This design was run with a modified .lib file in place of the original IHP SG13G2 PDK's. Gate delays, capacitances and power were changed (see the excerpt below), so these are not the results of the original IHP SG13G2. The PDK's .lef, .gds and wire RC files are unchanged.

--- src/rtl/uart_rx_if.sv ---
// Receive-side bundle for the 8N1 UART receiver: the serial line in, the recovered byte and strobes out.
// The receiver takes the slave view; the serial source and byte consumer take the master view.
interface uart_rx_if;
    logic       input_rx;
    logic [7:0] data_byte;
    logic       data_valid;
    logic       frame_error;
    logic       busy;

    modport master (
        output input_rx,
        input  data_byte,
        input  data_valid,
        input  frame_error,
        input  busy
    );

    modport slave (
        input  input_rx,
        output data_byte,
        output data_valid,
        output frame_error,
        output busy
    );
endinterface

--- src/rtl/uart_rx.sv ---
// 8N1 UART receiver: synchronizes the serial line, samples every bit at its middle and
// reports each frame as a one-cycle data_valid (good stop bit) or frame_error (bad stop bit).
module uart_rx #(
    parameter int CLK_FREQ     = 10_000_000,
    parameter int BAUDRATE     = 115_200,
    parameter int CLKS_PER_BIT = CLK_FREQ / BAUDRATE,
    parameter int HALF_BIT     = CLKS_PER_BIT / 2
) (
    input  logic     clk,
    input  logic     rst_n,
    uart_rx_if.slave rx
);

    localparam logic [15:0] BIT_LAST  = 16'(CLKS_PER_BIT - 1);
    localparam logic [15:0] HALF_LAST = 16'(HALF_BIT - 1);

    typedef enum logic [2:0] {
        IDLE,
        START,
        DATA,
        STOP,
        WAIT_IDLE
    } state_t;

    state_t      state;
    state_t      state_next;
    logic [15:0] clk_count;
    logic [15:0] clk_count_next;
    logic [2:0]  bit_index;
    logic [2:0]  bit_index_next;
    logic [7:0]  shift_reg;
    logic [7:0]  shift_reg_next;
    logic [7:0]  data_byte;
    logic [7:0]  data_byte_next;
    logic        data_valid;
    logic        data_valid_next;
    logic        frame_error;
    logic        frame_error_next;
    logic        rx_meta;
    logic        rx_sync;

    // Two-flop synchronizer; resets to the idle-high line level so reset never fakes a start edge.
    always_ff @(posedge clk or negedge rst_n) begin
        if (!rst_n) begin
            rx_meta <= 1'b1;
            rx_sync <= 1'b1;
        end else begin
            rx_meta <= rx.input_rx;
            rx_sync <= rx_meta;
        end
    end

    always_ff @(posedge clk or negedge rst_n) begin
        if (!rst_n) begin
            state       <= IDLE;
            clk_count   <= 16'd0;
            bit_index   <= 3'd0;
            shift_reg   <= 8'h00;
            data_byte   <= 8'h00;
            data_valid  <= 1'b0;
            frame_error <= 1'b0;
        end else begin
            state       <= state_next;
            clk_count   <= clk_count_next;
            bit_index   <= bit_index_next;
            shift_reg   <= shift_reg_next;
            data_byte   <= data_byte_next;
            data_valid  <= data_valid_next;
            frame_error <= frame_error_next;
        end
    end

    always_comb begin
        state_next       = state;
        clk_count_next   = clk_count;
        bit_index_next   = bit_index;
        shift_reg_next   = shift_reg;
        data_byte_next   = data_byte;
        data_valid_next  = 1'b0;
        frame_error_next = 1'b0;

        unique case (state)
            IDLE: begin
                if (!rx_sync) begin
                    clk_count_next = 16'd0;
                    state_next     = START;
                end
            end

            // A start bit that is no longer low at its middle was a glitch.
            START: begin
                if (clk_count == HALF_LAST) begin
                    if (!rx_sync) begin
                        clk_count_next = 16'd0;
                        bit_index_next = 3'd0;
                        state_next     = DATA;
                    end else begin
                        state_next = IDLE;
                    end
                end else begin
                    clk_count_next = clk_count + 16'd1;
                end
            end

            DATA: begin
                if (clk_count == BIT_LAST) begin
                    clk_count_next            = 16'd0;
                    shift_reg_next[bit_index] = rx_sync;
                    if (bit_index == 3'd7) begin
                        bit_index_next = 3'd0;
                        state_next     = STOP;
                    end else begin
                        bit_index_next = bit_index + 3'd1;
                    end
                end else begin
                    clk_count_next = clk_count + 16'd1;
                end
            end

            // Leaving at mid-stop-bit leaves half a bit to catch an immediately following start edge.
            STOP: begin
                if (clk_count == BIT_LAST) begin
                    clk_count_next = 16'd0;
                    if (rx_sync) begin
                        data_byte_next  = shift_reg;
                        data_valid_next = 1'b1;
                        state_next      = IDLE;
                    end else begin
                        frame_error_next = 1'b1;
                        state_next       = WAIT_IDLE;
                    end
                end else begin
                    clk_count_next = clk_count + 16'd1;
                end
            end

            WAIT_IDLE: begin
                if (rx_sync) begin
                    state_next = IDLE;
                end
            end

            default: begin
                state_next = IDLE;
            end
        endcase
    end

    assign rx.data_byte   = data_byte;
    assign rx.data_valid  = data_valid;
    assign rx.frame_error = frame_error;
    assign rx.busy        = (state != IDLE);

endmodule
--- src/flat_wrapper.sv ---
// flat-port wrapper written by rule: the top's interface ports become plain ports
module uart_rx_flat 
#(
    parameter int CLK_FREQ     = 10_000_000,
    parameter int BAUDRATE     = 115_200,
    parameter int CLKS_PER_BIT = CLK_FREQ / BAUDRATE,
    parameter int HALF_BIT     = CLKS_PER_BIT / 2
)
  (clk, rst_n, rx_input_rx, rx_data_byte, rx_data_valid, rx_frame_error, rx_busy);
  uart_rx_if rx_i ();
  input  logic clk;
  input  logic rst_n;
  input wire logic [$bits(rx_i.input_rx)-1:0] rx_input_rx;
  output wire logic [$bits(rx_i.data_byte)-1:0] rx_data_byte;
  output wire logic [$bits(rx_i.data_valid)-1:0] rx_data_valid;
  output wire logic [$bits(rx_i.frame_error)-1:0] rx_frame_error;
  output wire logic [$bits(rx_i.busy)-1:0] rx_busy;
  assign rx_i.input_rx = rx_input_rx;
  assign rx_data_byte = rx_i.data_byte;
  assign rx_data_valid = rx_i.data_valid;
  assign rx_frame_error = rx_i.frame_error;
  assign rx_busy = rx_i.busy;
  uart_rx #(.CLK_FREQ(CLK_FREQ), .BAUDRATE(BAUDRATE), .CLKS_PER_BIT(CLKS_PER_BIT), .HALF_BIT(HALF_BIT)) u_core (.clk(clk), .rst_n(rst_n), .rx(rx_i));
endmodule
--- config.mk ---
export PLATFORM = ihp-sg13g2
export DESIGN_NAME = uart_rx_flat
export DESIGN_NICKNAME = d
export VERILOG_FILES = /design/src/rtl/uart_rx_if.sv /design/src/rtl/uart_rx.sv /design/src/flat_wrapper.sv
export SDC_FILE = /design/constraint.sdc
export NUM_CORES = 1
export LEC_CHECK = 0
export BUFFER_PORTS_ARGS = -buffer_cell sg13g2_buf_2
export CAP_MARGIN = 30
export CORE_AREA = 22 22 110 113
export CTS_CLUSTER_SIZE = 4
export DETAILED_ROUTE_END_ITERATION = 7
export DIE_AREA = 0 0 132 135
export LIB_FILES = /design/modified/sg13g2_stdcell_typ_1p20V_25C.lib
export MAX_ROUTING_LAYER = Metal4
export PLACE_DENSITY_LB_ADDON = 0.1
export SLEW_MARGIN = 20
export SYNTH_ARGS = -nofsm -noshare
export SYNTH_HDL_FRONTEND = slang
export SYNTH_SLANG_ARGS = --single-unit
--- constraint.sdc ---
create_clock -name clk -period 0.96 [get_ports clk]
set_input_delay 0.144 -clock clk [delete_from_list [all_inputs] [get_ports clk]]
set_output_delay 0.144 -clock clk [all_outputs]
set_load 0.1 [all_outputs]
--- ihp-sg13g2_excerpts/config.mk ---
# Some lines of ihp-sg13g2/config.mk
# A value set with ?= is a default, which the design's own settings replace.
export DONT_USE_CELLS += \
sg13g2_lgcp_1 \
sg13g2_sighold \
sg13g2_slgcp_1 \
sg13g2_dfrbp_2
export MIN_ROUTING_LAYER    ?= Metal2
export MAX_ROUTING_LAYER    ?= Metal5
--- ihp-sg13g2_excerpts/tech.lef ---
# Some lines of ihp-sg13g2/lef/sg13g2_tech.lef
LAYER Metal1
  TYPE ROUTING ;
  DIRECTION HORIZONTAL ;
  PITCH 0.42 ;
  WIDTH 0.16 ;
END Metal1
LAYER Metal2
  TYPE ROUTING ;
  DIRECTION VERTICAL ;
  PITCH 0.48 ;
  WIDTH 0.20 ;
END Metal2
LAYER Metal3
  TYPE ROUTING ;
  DIRECTION HORIZONTAL ;
  PITCH 0.42 ;
  WIDTH 0.20 ;
END Metal3
LAYER Metal4
  TYPE ROUTING ;
  DIRECTION VERTICAL ;
  PITCH 0.48 ;
  WIDTH 0.20 ;
END Metal4
LAYER Metal5
  TYPE ROUTING ;
  DIRECTION HORIZONTAL ;
  PITCH 0.42 ;
  WIDTH 0.20 ;
END Metal5
# Some lines of ihp-sg13g2/lef/sg13g2_stdcell.lef
SITE CoreSite
  CLASS CORE ;
  SIZE 0.48 BY 3.78 ;
END CoreSite
--- ihp-sg13g2_excerpts/setRC.tcl ---
# Some lines of ihp-sg13g2/setRC.tcl
# Resistance in kohm and capacitance in pF, per um of wire. Final timing uses extracted values instead.
set_layer_rc -layer Metal2 -resistance 2.53519E-03 -capacitance 1.69121E-04
set_layer_rc -layer Metal3 -resistance 1.54329E-03 -capacitance 1.82832E-04
set_layer_rc -layer Metal4 -resistance 6.31424E-04 -capacitance 1.66454E-04
set_layer_rc -layer Metal5 -resistance 6.84051E-04 -capacitance 8.57431E-05
set_wire_rc -signal -resistance 2.07259E-03 -capacitance 1.73072E-04
set_wire_rc -clock -resistance 2.48603E-03 -capacitance 1.44812E-04
--- ihp-sg13g2_excerpts/modified/cells.lib ---
/* modified .lib (not the original values) */
/* An excerpt, not the whole library; the values are the modified ones that the flow read. Cells:
   for some kinds of gate, the type with the most instances after synthesis. Some cells of the worst
   setup path after layout are included. Some of that path's arcs have their delay table, with only
   the index points near the path's slews and loads. Of an arc's conditions, only those that set its
   delay on the path are kept. Further tables are examples, with their first few index points only.
   Everything else is left out. */
/* /design/modified/sg13g2_stdcell_typ_1p20V_25C.lib (modified) */
library (sg13g2_stdcell_typ_1p20V_25C) {
  delay_model : table_lookup;
  capacitive_load_unit (1,pf);
  leakage_power_unit : "1pW";
  time_unit : "1ns";
  voltage_unit : "1V";
  input_threshold_pct_fall : 50;
  input_threshold_pct_rise : 50;
  nom_voltage : 1.2;
  output_threshold_pct_fall : 50;
  output_threshold_pct_rise : 50;
  slew_lower_threshold_pct_fall : 20;
  slew_lower_threshold_pct_rise : 20;
  slew_upper_threshold_pct_fall : 80;
  slew_upper_threshold_pct_rise : 80;
  power_lut_template (POWER_7x7ds1) {
    variable_1 : input_transition_time;
    variable_2 : total_output_net_capacitance;
  }
  lu_table_template (TIMING_DELAY_7x7ds1) {
    variable_1 : input_net_transition;
    variable_2 : total_output_net_capacitance;
  }
  power_lut_template (passive_POWER_7x1ds1) {
    variable_1 : input_transition_time;
  }
  cell (sg13g2_a21oi_1) {
    area : 9.072;
    cell_leakage_power : 93.8711;
    pin (Y) {
      direction : "output";
      function : "!((A1*A2)+B1)";
      timing () {
        related_pin : "A1";
        timing_sense : negative_unate;
        timing_type : combinational;
        cell_rise (TIMING_DELAY_7x7ds1) {
          index_1 ("0.0186, 0.0966, 0.174");
          index_2 ("0.001, 0.0234, 0.039");
          values ( \
            "0.0361209, 0.137601, 0.206927", \
            "0.0559388, 0.162595, 0.232247", \
            "0.0667872, 0.183608, 0.254146" \
          );
        }
      }
      internal_power () {
        related_pin : "B1";
        rise_power (POWER_7x7ds1) {
          index_1 ("0.0186, 0.0966");
          index_2 ("0.001, 0.0234, 0.039");
          values ( \
            "0.00251345, 0.00301494, 0.00296867", \
            "0.00244683, 0.00273601, 0.00278984" \
          );
        }
      }
    }
    pin (A1) {
      direction : "input";
      capacitance : 0.00346601;
    }
    pin (A2) {
      direction : "input";
      capacitance : 0.00350691;
    }
    pin (B1) {
      direction : "input";
      capacitance : 0.00331003;
    }
  }
  cell (sg13g2_and2_1) {
    area : 9.072;
    cell_leakage_power : 103.208;
    pin (X) {
      direction : "output";
      function : "(A*B)";
      timing () {
        related_pin : "A";
        timing_sense : positive_unate;
        timing_type : combinational;
        cell_rise (TIMING_DELAY_7x7ds1) {
          index_1 ("0.0186, 0.0966, 0.174");
          index_2 ("0.001, 0.0234");
          values ( \
            "0.0391155, 0.0796984", \
            "0.0581074, 0.0992645", \
            "0.0705705, 0.112215" \
          );
        }
      }
    }
    pin (A) {
      direction : "input";
      capacitance : 0.00274596;
    }
    pin (B) {
      direction : "input";
      capacitance : 0.00273901;
    }
  }
  cell (sg13g2_buf_1) {
    area : 7.2576;
    cell_leakage_power : 61.7775;
    pin (X) {
      direction : "output";
      function : "A";
      timing () {
        related_pin : "A";
        timing_sense : positive_unate;
        timing_type : combinational;
        cell_fall (TIMING_DELAY_7x7ds1) {
          index_1 ("0.0186, 0.0966, 0.174");
          index_2 ("0.001, 0.0234, 0.039, 0.0648");
          values ( \
            "0.0342539, 0.0701292, 0.0928031, 0.130109", \
            "0.0555628, 0.0923884, 0.115105, 0.152441", \
            "0.0685237, 0.106252, 0.129039, 0.166475" \
          );
        }
      }
    }
    pin (A) {
      direction : "input";
      capacitance : 0.002535;
    }
  }
  cell (sg13g2_dfrbpq_1) {
    area : 48.9888;
    cell_leakage_power : 209.312;
    pin (Q) {
      direction : "output";
      function : "IQ";
      timing () {
        related_pin : "CLK";
        timing_sense : non_unate;
        timing_type : rising_edge;
        cell_rise (TIMING_DELAY_7x7ds1) {
          index_1 ("0.0186, 0.0966");
          index_2 ("0.001, 0.0234, 0.039");
          values ( \
            "0.121923, 0.172814, 0.2066", \
            "0.151229, 0.202568, 0.236445" \
          );
        }
      }
    }
    pin (CLK) {
      direction : "input";
      capacitance : 0.00274198;
      internal_power () {
        rise_power (passive_POWER_7x1ds1) {
          index_1 ("0.0186, 0.0966, 0.174");
          values ( \
            "0.0128143, 0.0123662, 0.0123968" \
          );
        }
      }
    }
    pin (D) {
      direction : "input";
      capacitance : 0.00140542;
    }
    pin (RESET_B) {
      direction : "input";
      capacitance : 0.00503579;
    }
    ff (IQ,IQN) {
      clear : "RESET_B'";
      clocked_on : "CLK";
      next_state : "D";
    }
  }
  cell (sg13g2_inv_1) {
    area : 5.4432;
    cell_leakage_power : 49.1425;
    pin (Y) {
      direction : "output";
      function : "!(A)";
      timing () {
        related_pin : "A";
        timing_sense : negative_unate;
        timing_type : combinational;
        cell_rise (TIMING_DELAY_7x7ds1) {
          index_1 ("0.0186, 0.0966, 0.174");
          index_2 ("0.001, 0.0234");
          values ( \
            "0.0143953, 0.0594278", \
            "0.0278834, 0.0891653", \
            "0.0346215, 0.112721" \
          );
        }
      }
    }
    pin (A) {
      direction : "input";
      capacitance : 0.00341227;
    }
  }
  cell (sg13g2_mux2_1) {
    area : 18.144;
    cell_leakage_power : 105.926;
    pin (X) {
      direction : "output";
      function : "(!S*A0)+(S*A1)";
      timing () {
        related_pin : "S";
        timing_sense : negative_unate;
        timing_type : combinational;
        when : "(A0 * !A1)";
        cell_fall (TIMING_DELAY_7x7ds1) {
          index_1 ("0.0186, 0.0966, 0.174");
          index_2 ("0.001, 0.0234, 0.039");
          values ( \
            "0.0803921, 0.118717, 0.13967", \
            "0.0997554, 0.138038, 0.159063", \
            "0.112094, 0.150309, 0.17142" \
          );
        }
      }
      internal_power () {
        related_pin : "S";
        rise_power (POWER_7x7ds1) {
          index_1 ("0.0186, 0.0966, 0.174");
          index_2 ("0.001, 0.0234");
          values ( \
            "0.00780602, 0.00813334", \
            "0.00772747, 0.00803819", \
            "0.00770064, 0.00795047" \
          );
        }
      }
    }
    pin (A0) {
      direction : "input";
      capacitance : 0.00350349;
    }
    pin (A1) {
      direction : "input";
      capacitance : 0.00363461;
    }
    pin (S) {
      direction : "input";
      capacitance : 0.00636339;
    }
  }
  cell (sg13g2_nand2_1) {
    area : 7.2576;
    cell_leakage_power : 65.8089;
    pin (Y) {
      direction : "output";
      function : "!(A*B)";
    }
    pin (A) {
      direction : "input";
      capacitance : 0.00320338;
    }
    pin (B) {
      direction : "input";
      capacitance : 0.00330571;
    }
  }
  cell (sg13g2_nand2b_1) {
    area : 9.072;
    pin (Y) {
      direction : "output";
      function : "!(!A_N*B)";
      timing () {
        related_pin : "B";
        timing_sense : negative_unate;
        timing_type : combinational;
        cell_fall (TIMING_DELAY_7x7ds1) {
          index_1 ("0.0186, 0.0966, 0.174");
          index_2 ("0.001, 0.0234");
          values ( \
            "0.0325556, 0.113955", \
            "0.0526054, 0.144451", \
            "0.0648663, 0.170995" \
          );
        }
      }
    }
    pin (A_N) {
      direction : "input";
      capacitance : 0.00248882;
    }
    pin (B) {
      direction : "input";
      capacitance : 0.00335816;
    }
  }
  cell (sg13g2_nor2_1) {
    area : 7.2576;
    cell_leakage_power : 35.6571;
    pin (Y) {
      direction : "output";
      function : "!(A+B)";
      timing () {
        related_pin : "A";
        timing_sense : negative_unate;
        timing_type : combinational;
        cell_rise (TIMING_DELAY_7x7ds1) {
          index_1 ("0.0186, 0.0966");
          index_2 ("0.001, 0.0234, 0.039");
          values ( \
            "0.0377531, 0.155625, 0.236426", \
            "0.0590495, 0.183636, 0.264709" \
          );
        }
      }
    }
    pin (A) {
      direction : "input";
      capacitance : 0.00294946;
    }
    pin (B) {
      direction : "input";
      capacitance : 0.00283149;
    }
  }
  cell (sg13g2_o21ai_1) {
    area : 9.072;
    cell_leakage_power : 67.1192;
    pin (Y) {
      direction : "output";
      function : "!((A1+A2)*B1)";
      timing () {
        related_pin : "A1";
        timing_sense : negative_unate;
        timing_type : combinational;
        cell_rise (TIMING_DELAY_7x7ds1) {
          index_1 ("0.0186, 0.0966");
          index_2 ("0.001, 0.0234");
          values ( \
            "0.0608258, 0.203501", \
            "0.086767, 0.232989" \
          );
        }
      }
    }
    pin (A1) {
      direction : "input";
      capacitance : 0.0034727;
    }
    pin (A2) {
      direction : "input";
      capacitance : 0.00344082;
    }
    pin (B1) {
      direction : "input";
      capacitance : 0.00330592;
    }
  }
  cell (sg13g2_or3_1) {
    area : 12.7008;
    cell_leakage_power : 78.0307;
    pin (X) {
      direction : "output";
      function : "(A+B+C)";
      timing () {
        related_pin : "A";
        timing_sense : positive_unate;
        timing_type : combinational;
        cell_rise (TIMING_DELAY_7x7ds1) {
          index_1 ("0.0186, 0.0966");
          index_2 ("0.001, 0.0234");
          values ( \
            "0.0555185, 0.113689", \
            "0.0906801, 0.14919" \
          );
        }
      }
    }
    pin (A) {
      direction : "input";
      capacitance : 0.00373569;
    }
    pin (B) {
      direction : "input";
      capacitance : 0.00363979;
    }
    pin (C) {
      direction : "input";
      capacitance : 0.00346044;
    }
  }
  cell (sg13g2_xnor2_1) {
    area : 14.5152;
    cell_leakage_power : 91.5405;
    pin (Y) {
      direction : "output";
      function : "!(A^B)";
      timing () {
        related_pin : "A";
        timing_sense : non_unate;
        timing_type : combinational;
        cell_rise (TIMING_DELAY_7x7ds1) {
          index_1 ("0.0186, 0.0966");
          index_2 ("0.001, 0.0234");
          values ( \
            "0.0320937, 0.109985", \
            "0.0483433, 0.128964" \
          );
        }
      }
    }
    pin (A) {
      direction : "input";
      capacitance : 0.00803916;
    }
    pin (B) {
      direction : "input";
      capacitance : 0.00727628;
    }
  }
}
Results with the modified .lib:
# == Yosys cells after proc, flatten, opt, wreduce, memory -nomap -nowiden ==
# Cells that the tools add are included.
# word_totals
ff_bits,42
wordCells,64
# classes
n_addsub,2
n_lt_le_gt_ge,2
n_eq_ne,14
n_mux,27
reduce_logical,10
# op_table
operator,count
2-to-1 mux 16 bit,3
one-hot mux 16 bit (3 select lines),1
2-to-1 mux 3 bit,11
adder 16 x 1 -> 16 bit (second input constant),1
equality test 16 x 6 -> 1 bit (second input constant),1
equality test 16 x 7 -> 1 bit (second input constant),1
one-hot mux 3 bit (5 select lines),1
!= test 2 x 1 -> 1 bit (second input constant),5
bitwise mux 8 bit,1
2-to-1 mux 1 bit,7
equality test 3 x 2 -> 1 bit (second input constant),2
equality test 3 bit (second input constant),2
one-hot mux 3 bit (2 select lines),1
AND reduction 6 bit,1
nonzero test 3 bit,2
< comparator 3 x 4 -> 1 bit (second input constant),1
!= test 2 bit (second input constant),2
AND reduction 4 bit,1
adder 3 x 1 -> 3 bit (second input constant),1
demux 1 bit (select 3 bit),1
equality test 3 x 1 -> 1 bit (second input constant),1
>= comparator 3 x 1 -> 1 bit (second input constant),1
zero test 3 bit,1
AND reduction 3 bit,1
5 further kinds,5

# == Logic depth before layout (Yosys ltp) ==
# logic_depth
word_depth,5
depth_mapped,8
depth_no_buf,7

# == Worst setup path before layout ==
# Ideal clock, no wire load.
# synth_path
path_kind,register to register
from,register u_core.state[1]
to,register u_core.clk_count[13]
t_arrival_ps,1019
required_time_ps,869
setup_slack_ps,-150
stages_incl_launch_ff,9
n_path_buf,1
period_less_slack_ps,1110
path_cell_list,dfrbpq_1 > buf_8 > or2_1 > nor2_2 > inv_2 > nand3_1 > or4_1 > a21o_1 > a21o_1
# synth_between
elab_chain_cells,3
elab_cells_between_ends,7
cone_classes,eq/ne (3); mux (1); reduce/logical (3)
# synth_rtl
item,line,rtl
start: declaration,uart_rx.sv:25,state_t state;
start signal: assignment,uart_rx.sv:63,state <= state_next;
equality test 3 x 2 -> 1 bit,uart_rx.sv:82,unique case (state)
OR reduction 2 bit (no source line),--,
one-hot mux 16 bit (3 select lines) / nonzero test 3 bit (equally long branches),--,
end signal: assignment,uart_rx.sv:64,clk_count <= clk_count_next;
end: declaration,uart_rx.sv:27,logic [15:0] clk_count;
# Parallel ways exist; a longest one is shown, timed or not.
# A chain may end at the register's enable or synchronous reset.

# == Worst setup path after layout ==
# layout_path
from,register u_core.state[1]
to,register u_core.shift_reg[4]
# layout_between
elab_chain_cells,2
# layout_rtl
item,line,rtl
equality test 3 x 2 -> 1 bit,uart_rx.sv:82,
AND reduction 2 bit (no source line),--,
end signal: assignment,uart_rx.sv:66,shift_reg <= shift_reg_next;
end: declaration,uart_rx.sv:31,logic [7:0] shift_reg;
# Every way passes these cells.

# == Use of the excerpt's cells after synthesis ==
# synth_cell_usage
cell,count,area_um2
dfrbpq_1,42,2057.5
nor2_1,22,159.7
a21oi_1,20,181.4
mux2_1,18,326.6
inv_1,18,98.0
nand2_1,14,101.6
o21ai_1,13,117.9
nand2b_1,6,54.4
or3_1,4,50.8
buf_1,4,29.0
and2_1,2,18.1
xnor2_1,1,14.5
types not in the excerpt (21),69,798.2
total,233,4007.9

# == Cell delays on the worst setup path of the routed design ==
# With extracted wires. A load is pins plus wire; the timer also models wire resistance, so a delay can differ from the table's value at that load.
# layout_path_start
path_kind,register to register
launch_clock_arrival_ns,0.1465
# layout_path_arcs
cell,arc,edge_in_out,input_wire_delay_ns,in_slew_ns,load_pF,cell_delay_ns
dfrbpq_1,CLK to Q,rise to rise,0.0000,0.0312,0.0117,0.1510
buf_1,A to X,rise to rise,0.0001,0.0442,0.0362,0.1052
nand2b_1,B to Y,rise to fall,0.0003,0.0994,0.0103,0.0915
nor3_1,C to Y,fall to rise,0.0001,0.0666,0.0074,0.1160
nand3_1,C to Y,rise to fall,0.0000,0.1229,0.0027,0.0859
buf_1,A to X,fall to fall,0.0000,0.0476,0.0250,0.0804
nor2_1,A to Y,fall to rise,0.0004,0.0544,0.0096,0.0936
mux2_1,S to X,rise to fall,0.0001,0.0885,0.0020,0.0994
# layout_path_end
t_arrival_ns,0.9705
required_time_ns,1.0169
setup_slack_ns,0.0464

Results with the modified .lib:
==> results <==
- Once the floorplan was initialized, standard cells occupied a little over half of the core.
- After Yosys synthesis, and, or, nand and nor cells account for around 24% of the synthesized area.
- Cells with a size suffix above 1 make up around a fifth of the layout.
- The number of flip-flops and latches in the synthesized netlist is between 40 and 50.
- By area, the combinational part of the netlist is dominated by simple AND/OR/NAND/NOR gates.
- After synthesis, the share of cell area in mux cells is between 8 and 9%.
- The min-delay analysis places its worst path in the category input port to flip-flop.
- The net total in the final layout is between 200 and 300.
- The part of the total power dissipated in the clock network is 20.7%.
- Once detailed placement completed, the half-perimeter wirelength came to slightly below 5000 um.
- CTS saw 42 sinks.
- Setup violations remaining at the end of the flow were counted as 0.
- The library cell with the largest summed area after synthesis is dfrbpq_1.
- The count of final hold-check violations is 0.
- The reported max-cap violation count is 0.
- The final global-route overflow total is 0.
- Across the whole layout, storage elements account for a little over 2000 um^2.
- The placed instances occupy a cell area of 4330 um^2.
- The type of destination of the critical path is a flip-flop.
- The full die area is 17800 um^2.
- Dividing the detail-routed wire length by the instance count gives 22.1 um.
- The internal power of the cells totals roughly 4000 uW.
- VDD sags by at most 8.25 mV.
- The number of antenna violations at the first check in global routing is 0.
- After clock tree synthesis, the clock-pin slew on the worst setup and hold paths is approximately 0.030 ns.
- The post-synthesis cell count is around 230.
- Setup repair after global routing could not meet its margin everywhere.
- Summed over all cells, the static leakage comes to ~0.13 uW.
- The run finished with clean final reports.
- For hold timing, the worst endpoint is u_core.rx_meta.
- In this run the tightest slew margin relative to its limit is 92.6%.
- The via count is around 1.9k.
- The most used flip-flop cell after synthesis is dfrbpq_1.
- In the routed design, unresolved DRC markers number 0.
- The path type of the worst setup path is flip-flop to flip-flop.
- Summing the areas of all compound-gate instances in the mapped netlist gives roughly a tenth of the synthesized area.
- The number of max-slew violations in the final report is 0.
- The cell area that synthesis handed to floorplanning was 4010 um^2.
- Combinational logic burns 16.3% of the power.
- During I/O placement, the number of pins put on the boundary was 14.
- The routability congestion estimate from global placement is 0.587.
- The post-synthesis to final-layout area growth is 15.2%.
- The number of global-route vias before repair is between 1.5k and 2k.
- The design received a total of 0 well taps at floorplan.
- The setup check on the worst reg-to-reg path leaves a slack of approximately 0.046 ns.
- The setup clock skew after layout is ~0.0037 ns.
- The register with the most flip-flops in the layout has 16 of them.
- The max-fanout violation count is 0.
- In this run the tool buffered the top-level ports with 13 buffer cells.
- The via density per instance is 6.17.
- The worst register-to-register path begins at u_core.state[1].
- The wire length of the first global-routing pass is 10700 um.
- The final worst hold slack is a little over 0.07 ns.
- For the pin with the worst max-slew slack, the measured transition is around 0.19 ns.
- By count the netlist is led by dfrbpq_1, nor2_1, a21oi_1, inv_1, mux2_1.
- The number of warnings printed during yosys synthesis is 1.
- Measured along the x axis, the die boundary spans about 130 um.
- The xor/xnor cell area share of the yosys netlist is 0.362%.
- The end of the worst register-to-register path is u_core.shift_reg[4].
- The cell count of the worst reg-to-reg path is 7.
- The fill cell instance count of the final layout is 410.
- The critical path startpoint category is a flip-flop.
- The TritonCTS clock tree is built.
- The buffer depth of the longest clock path is 2.
- The maximum number of pins on one net before global-route repair is 9.
- For this design the total switching power over the nets is between 900 and 1000 uW.
- The worst path uses 95.2% of the clock period.
- The combined global-route utilization of all metal layers is 7.52%.
- The post-synthesis average cell area is 17.2 um^2.
- The detail route stage leaves a number of antenna-violating nets equal to 0.
- In the post-synthesis netlist, the biggest area contributors are dfrbpq_1, mux2_1, a21oi_1.
- After floorplanning, the core was sized to cover between 7000 and 8000 um^2.
- Dividing total power by cell area gives a power density of approximately 1100 nW/um^2.
- The cell chosen for the clock root is buf_4.
- Of the total power, registers draw 63.0%.
- After routing the design area is 4620 um^2.
- CTS built an H-tree with a depth of 3.
- The worst hold path cell count is 2.
- After synthesis, the netlist uses 33 different library cells.
- Yosys instantiated no cell more often than dfrbpq_1.
- The total inserted antenna cells is 0.
- The top fanout value on the critical path is 8.
- The switching power as a share of total power is approximately 19%.
- In the final layout, the multi-input gates occupy 1770 um^2.
- The hold path startpoint is rx_input_rx.
- The synthesized netlist net count is roughly 240.
- Counting the buffers created by CTS gives 9.
- After detailed routing, the total wire length is about 6600 um.
- After layout, the minimum clock period comes to 0.914 ns.
- The latest clock arrival within the worst-skew pair is approximately 0.15 ns.
- The pre-antenna-repair detailed-routing pass consisted of 4 iterations.
- STA puts the critical path data required time at slightly above 1 ns.
- Static timing analysis puts the maximum clock frequency at between 1000 and 1500 MHz.
- The arrival time reported for the critical path endpoint is 0.97 ns.
- The number of design-rule violations left by the first detailed-router iteration is 83.
- Sequential elements use between 50 and 60% of the synthesized area.
- The portion of synthesized cell area occupied by the leading cell type is roughly 50%.
- The row count is 23.
- The die is 135 um tall.
==> stage by stage <==
| stage | TNS (ns) | power [uW] | worst slack [ns] | instances | util [%] |
|---|---|---|---|---|---|
| final | 0 | 4950 | 0.0464 | 300 | 60.4 |
| after global routing | -0.0214 | 5110 | -0.0133 | 300 | 60.4 |
| after CTS | 0 | 4930 | 0.00882 | 295 | 59.1 |
| after detailed placement | 0 | 3900 | 0.0169 | 280 | 56.7 |
| after global placement | -0.000433 | 3900 | -0.000433 | 280 | 56.7 |
| after floorplan | -0.0956 | 3710 | -0.0427 | 233 | - |
==> metal layers <==
metal / track usage [%] / wire (um) / up-vias
Metal1: - / - / 981
Metal2: 13.1 / 3420 / 836
Metal3: 8.91 / 3070 / 35
Metal4: 0 / 135 / 0
Metal5: - / 0 / -
==> placed cells by master (no fill, tap or decap) <==
cell type  Yosys  routed
and3_1         1       1
or2_2          2       2
nor2_1        22      21
nor2_2         1       2
o21ai_1       13      13
nand2b_1       6       6
dfrbpq_1      42      38
mux2_1        18      18
nand4_1        8       8
inv_1         18      18
a21o_1         4       4
nand3_1       11      11
and4_2         1       1
or2_1          2       2
buf_4          1      10
buf_2          0      28
a22oi_1        4       4
xnor2_1        1       1
nand2_1       14      14
dfrbpq_2       0       4
nand3b_1       5       5
a221oi_1       2       2
nor2b_1        5       5
nor4_1         6       3
or3_2          2       2
nor3_2         2       3
a21oi_1       20      20
or4_1          1       1
nand2_2        1       1
buf_1          4      37
or3_1          4       4
and2_1         2       2
nor4_2         0       3
inv_4          0       1
nor3_1         6       5
==> worst max-delay path, stage by stage, from the launching register on <==
cell	delay, ns
dfrbpq_1	0.15
buf_1	0.11
nand2b_1	0.09
nor3_1	0.12
nand3_1	0.09
buf_1	0.08
nor2_1	0.09
mux2_1	0.10
==> worst max-delay path by stage <==
stage	slack [ns]	start	cells past startpoint	endpoint
after floorplan	-0.04	u_core.state[2]	8	u_core.clk_count[13]
after global placement	-0.0004	u_core.clk_count[11]	5	u_core.bit_index[2]
after detailed placement	0.02	u_core.clk_count[11]	5	u_core.bit_index[2]
after CTS	0.009	u_core.clk_count[11]	5	u_core.bit_index[2]
after global routing	-0.01	u_core.clk_count[1]	7	u_core.clk_count[14]
final	0.05	u_core.state[1]	7	u_core.shift_reg[4]
==> cell type report <==
type / count / share of cell area [%]
inverter: 19 / 2.36
sequential: 42 / 44.7
multi-input combinational: 164 / 38.4
clock buffer: 15 / 4.01
timing repair buffer: 60 / 10.5
==> power by group through the flow <==
stage               sequential (uW)  clock, uW  combinational [uW]
floorplan                      3130          0                 581
global placement               3120          0                 779
detailed placement             3120          0                 774
CTS                            3100       1050                 782
global route                   3130       1110                 873
finish                         3120       1020                 808
==> logic make-up (layout without fill, tap and decap cells) <==
logic type / after synthesis / after routing
compound gates: 43 / 43
xor+xnor: 1 / 1
buf+inv: 27 / 94
flops: 42 / 42
mux: 18 / 18
simple gates: 102 / 102
==> timing repair <==
action,in CTS,in global routing
hold buffers,0,0
setup endpoints to repair,0,33
resized for setup,0,12
setup buffers,0,5
(Power assumes the default switching activity.)
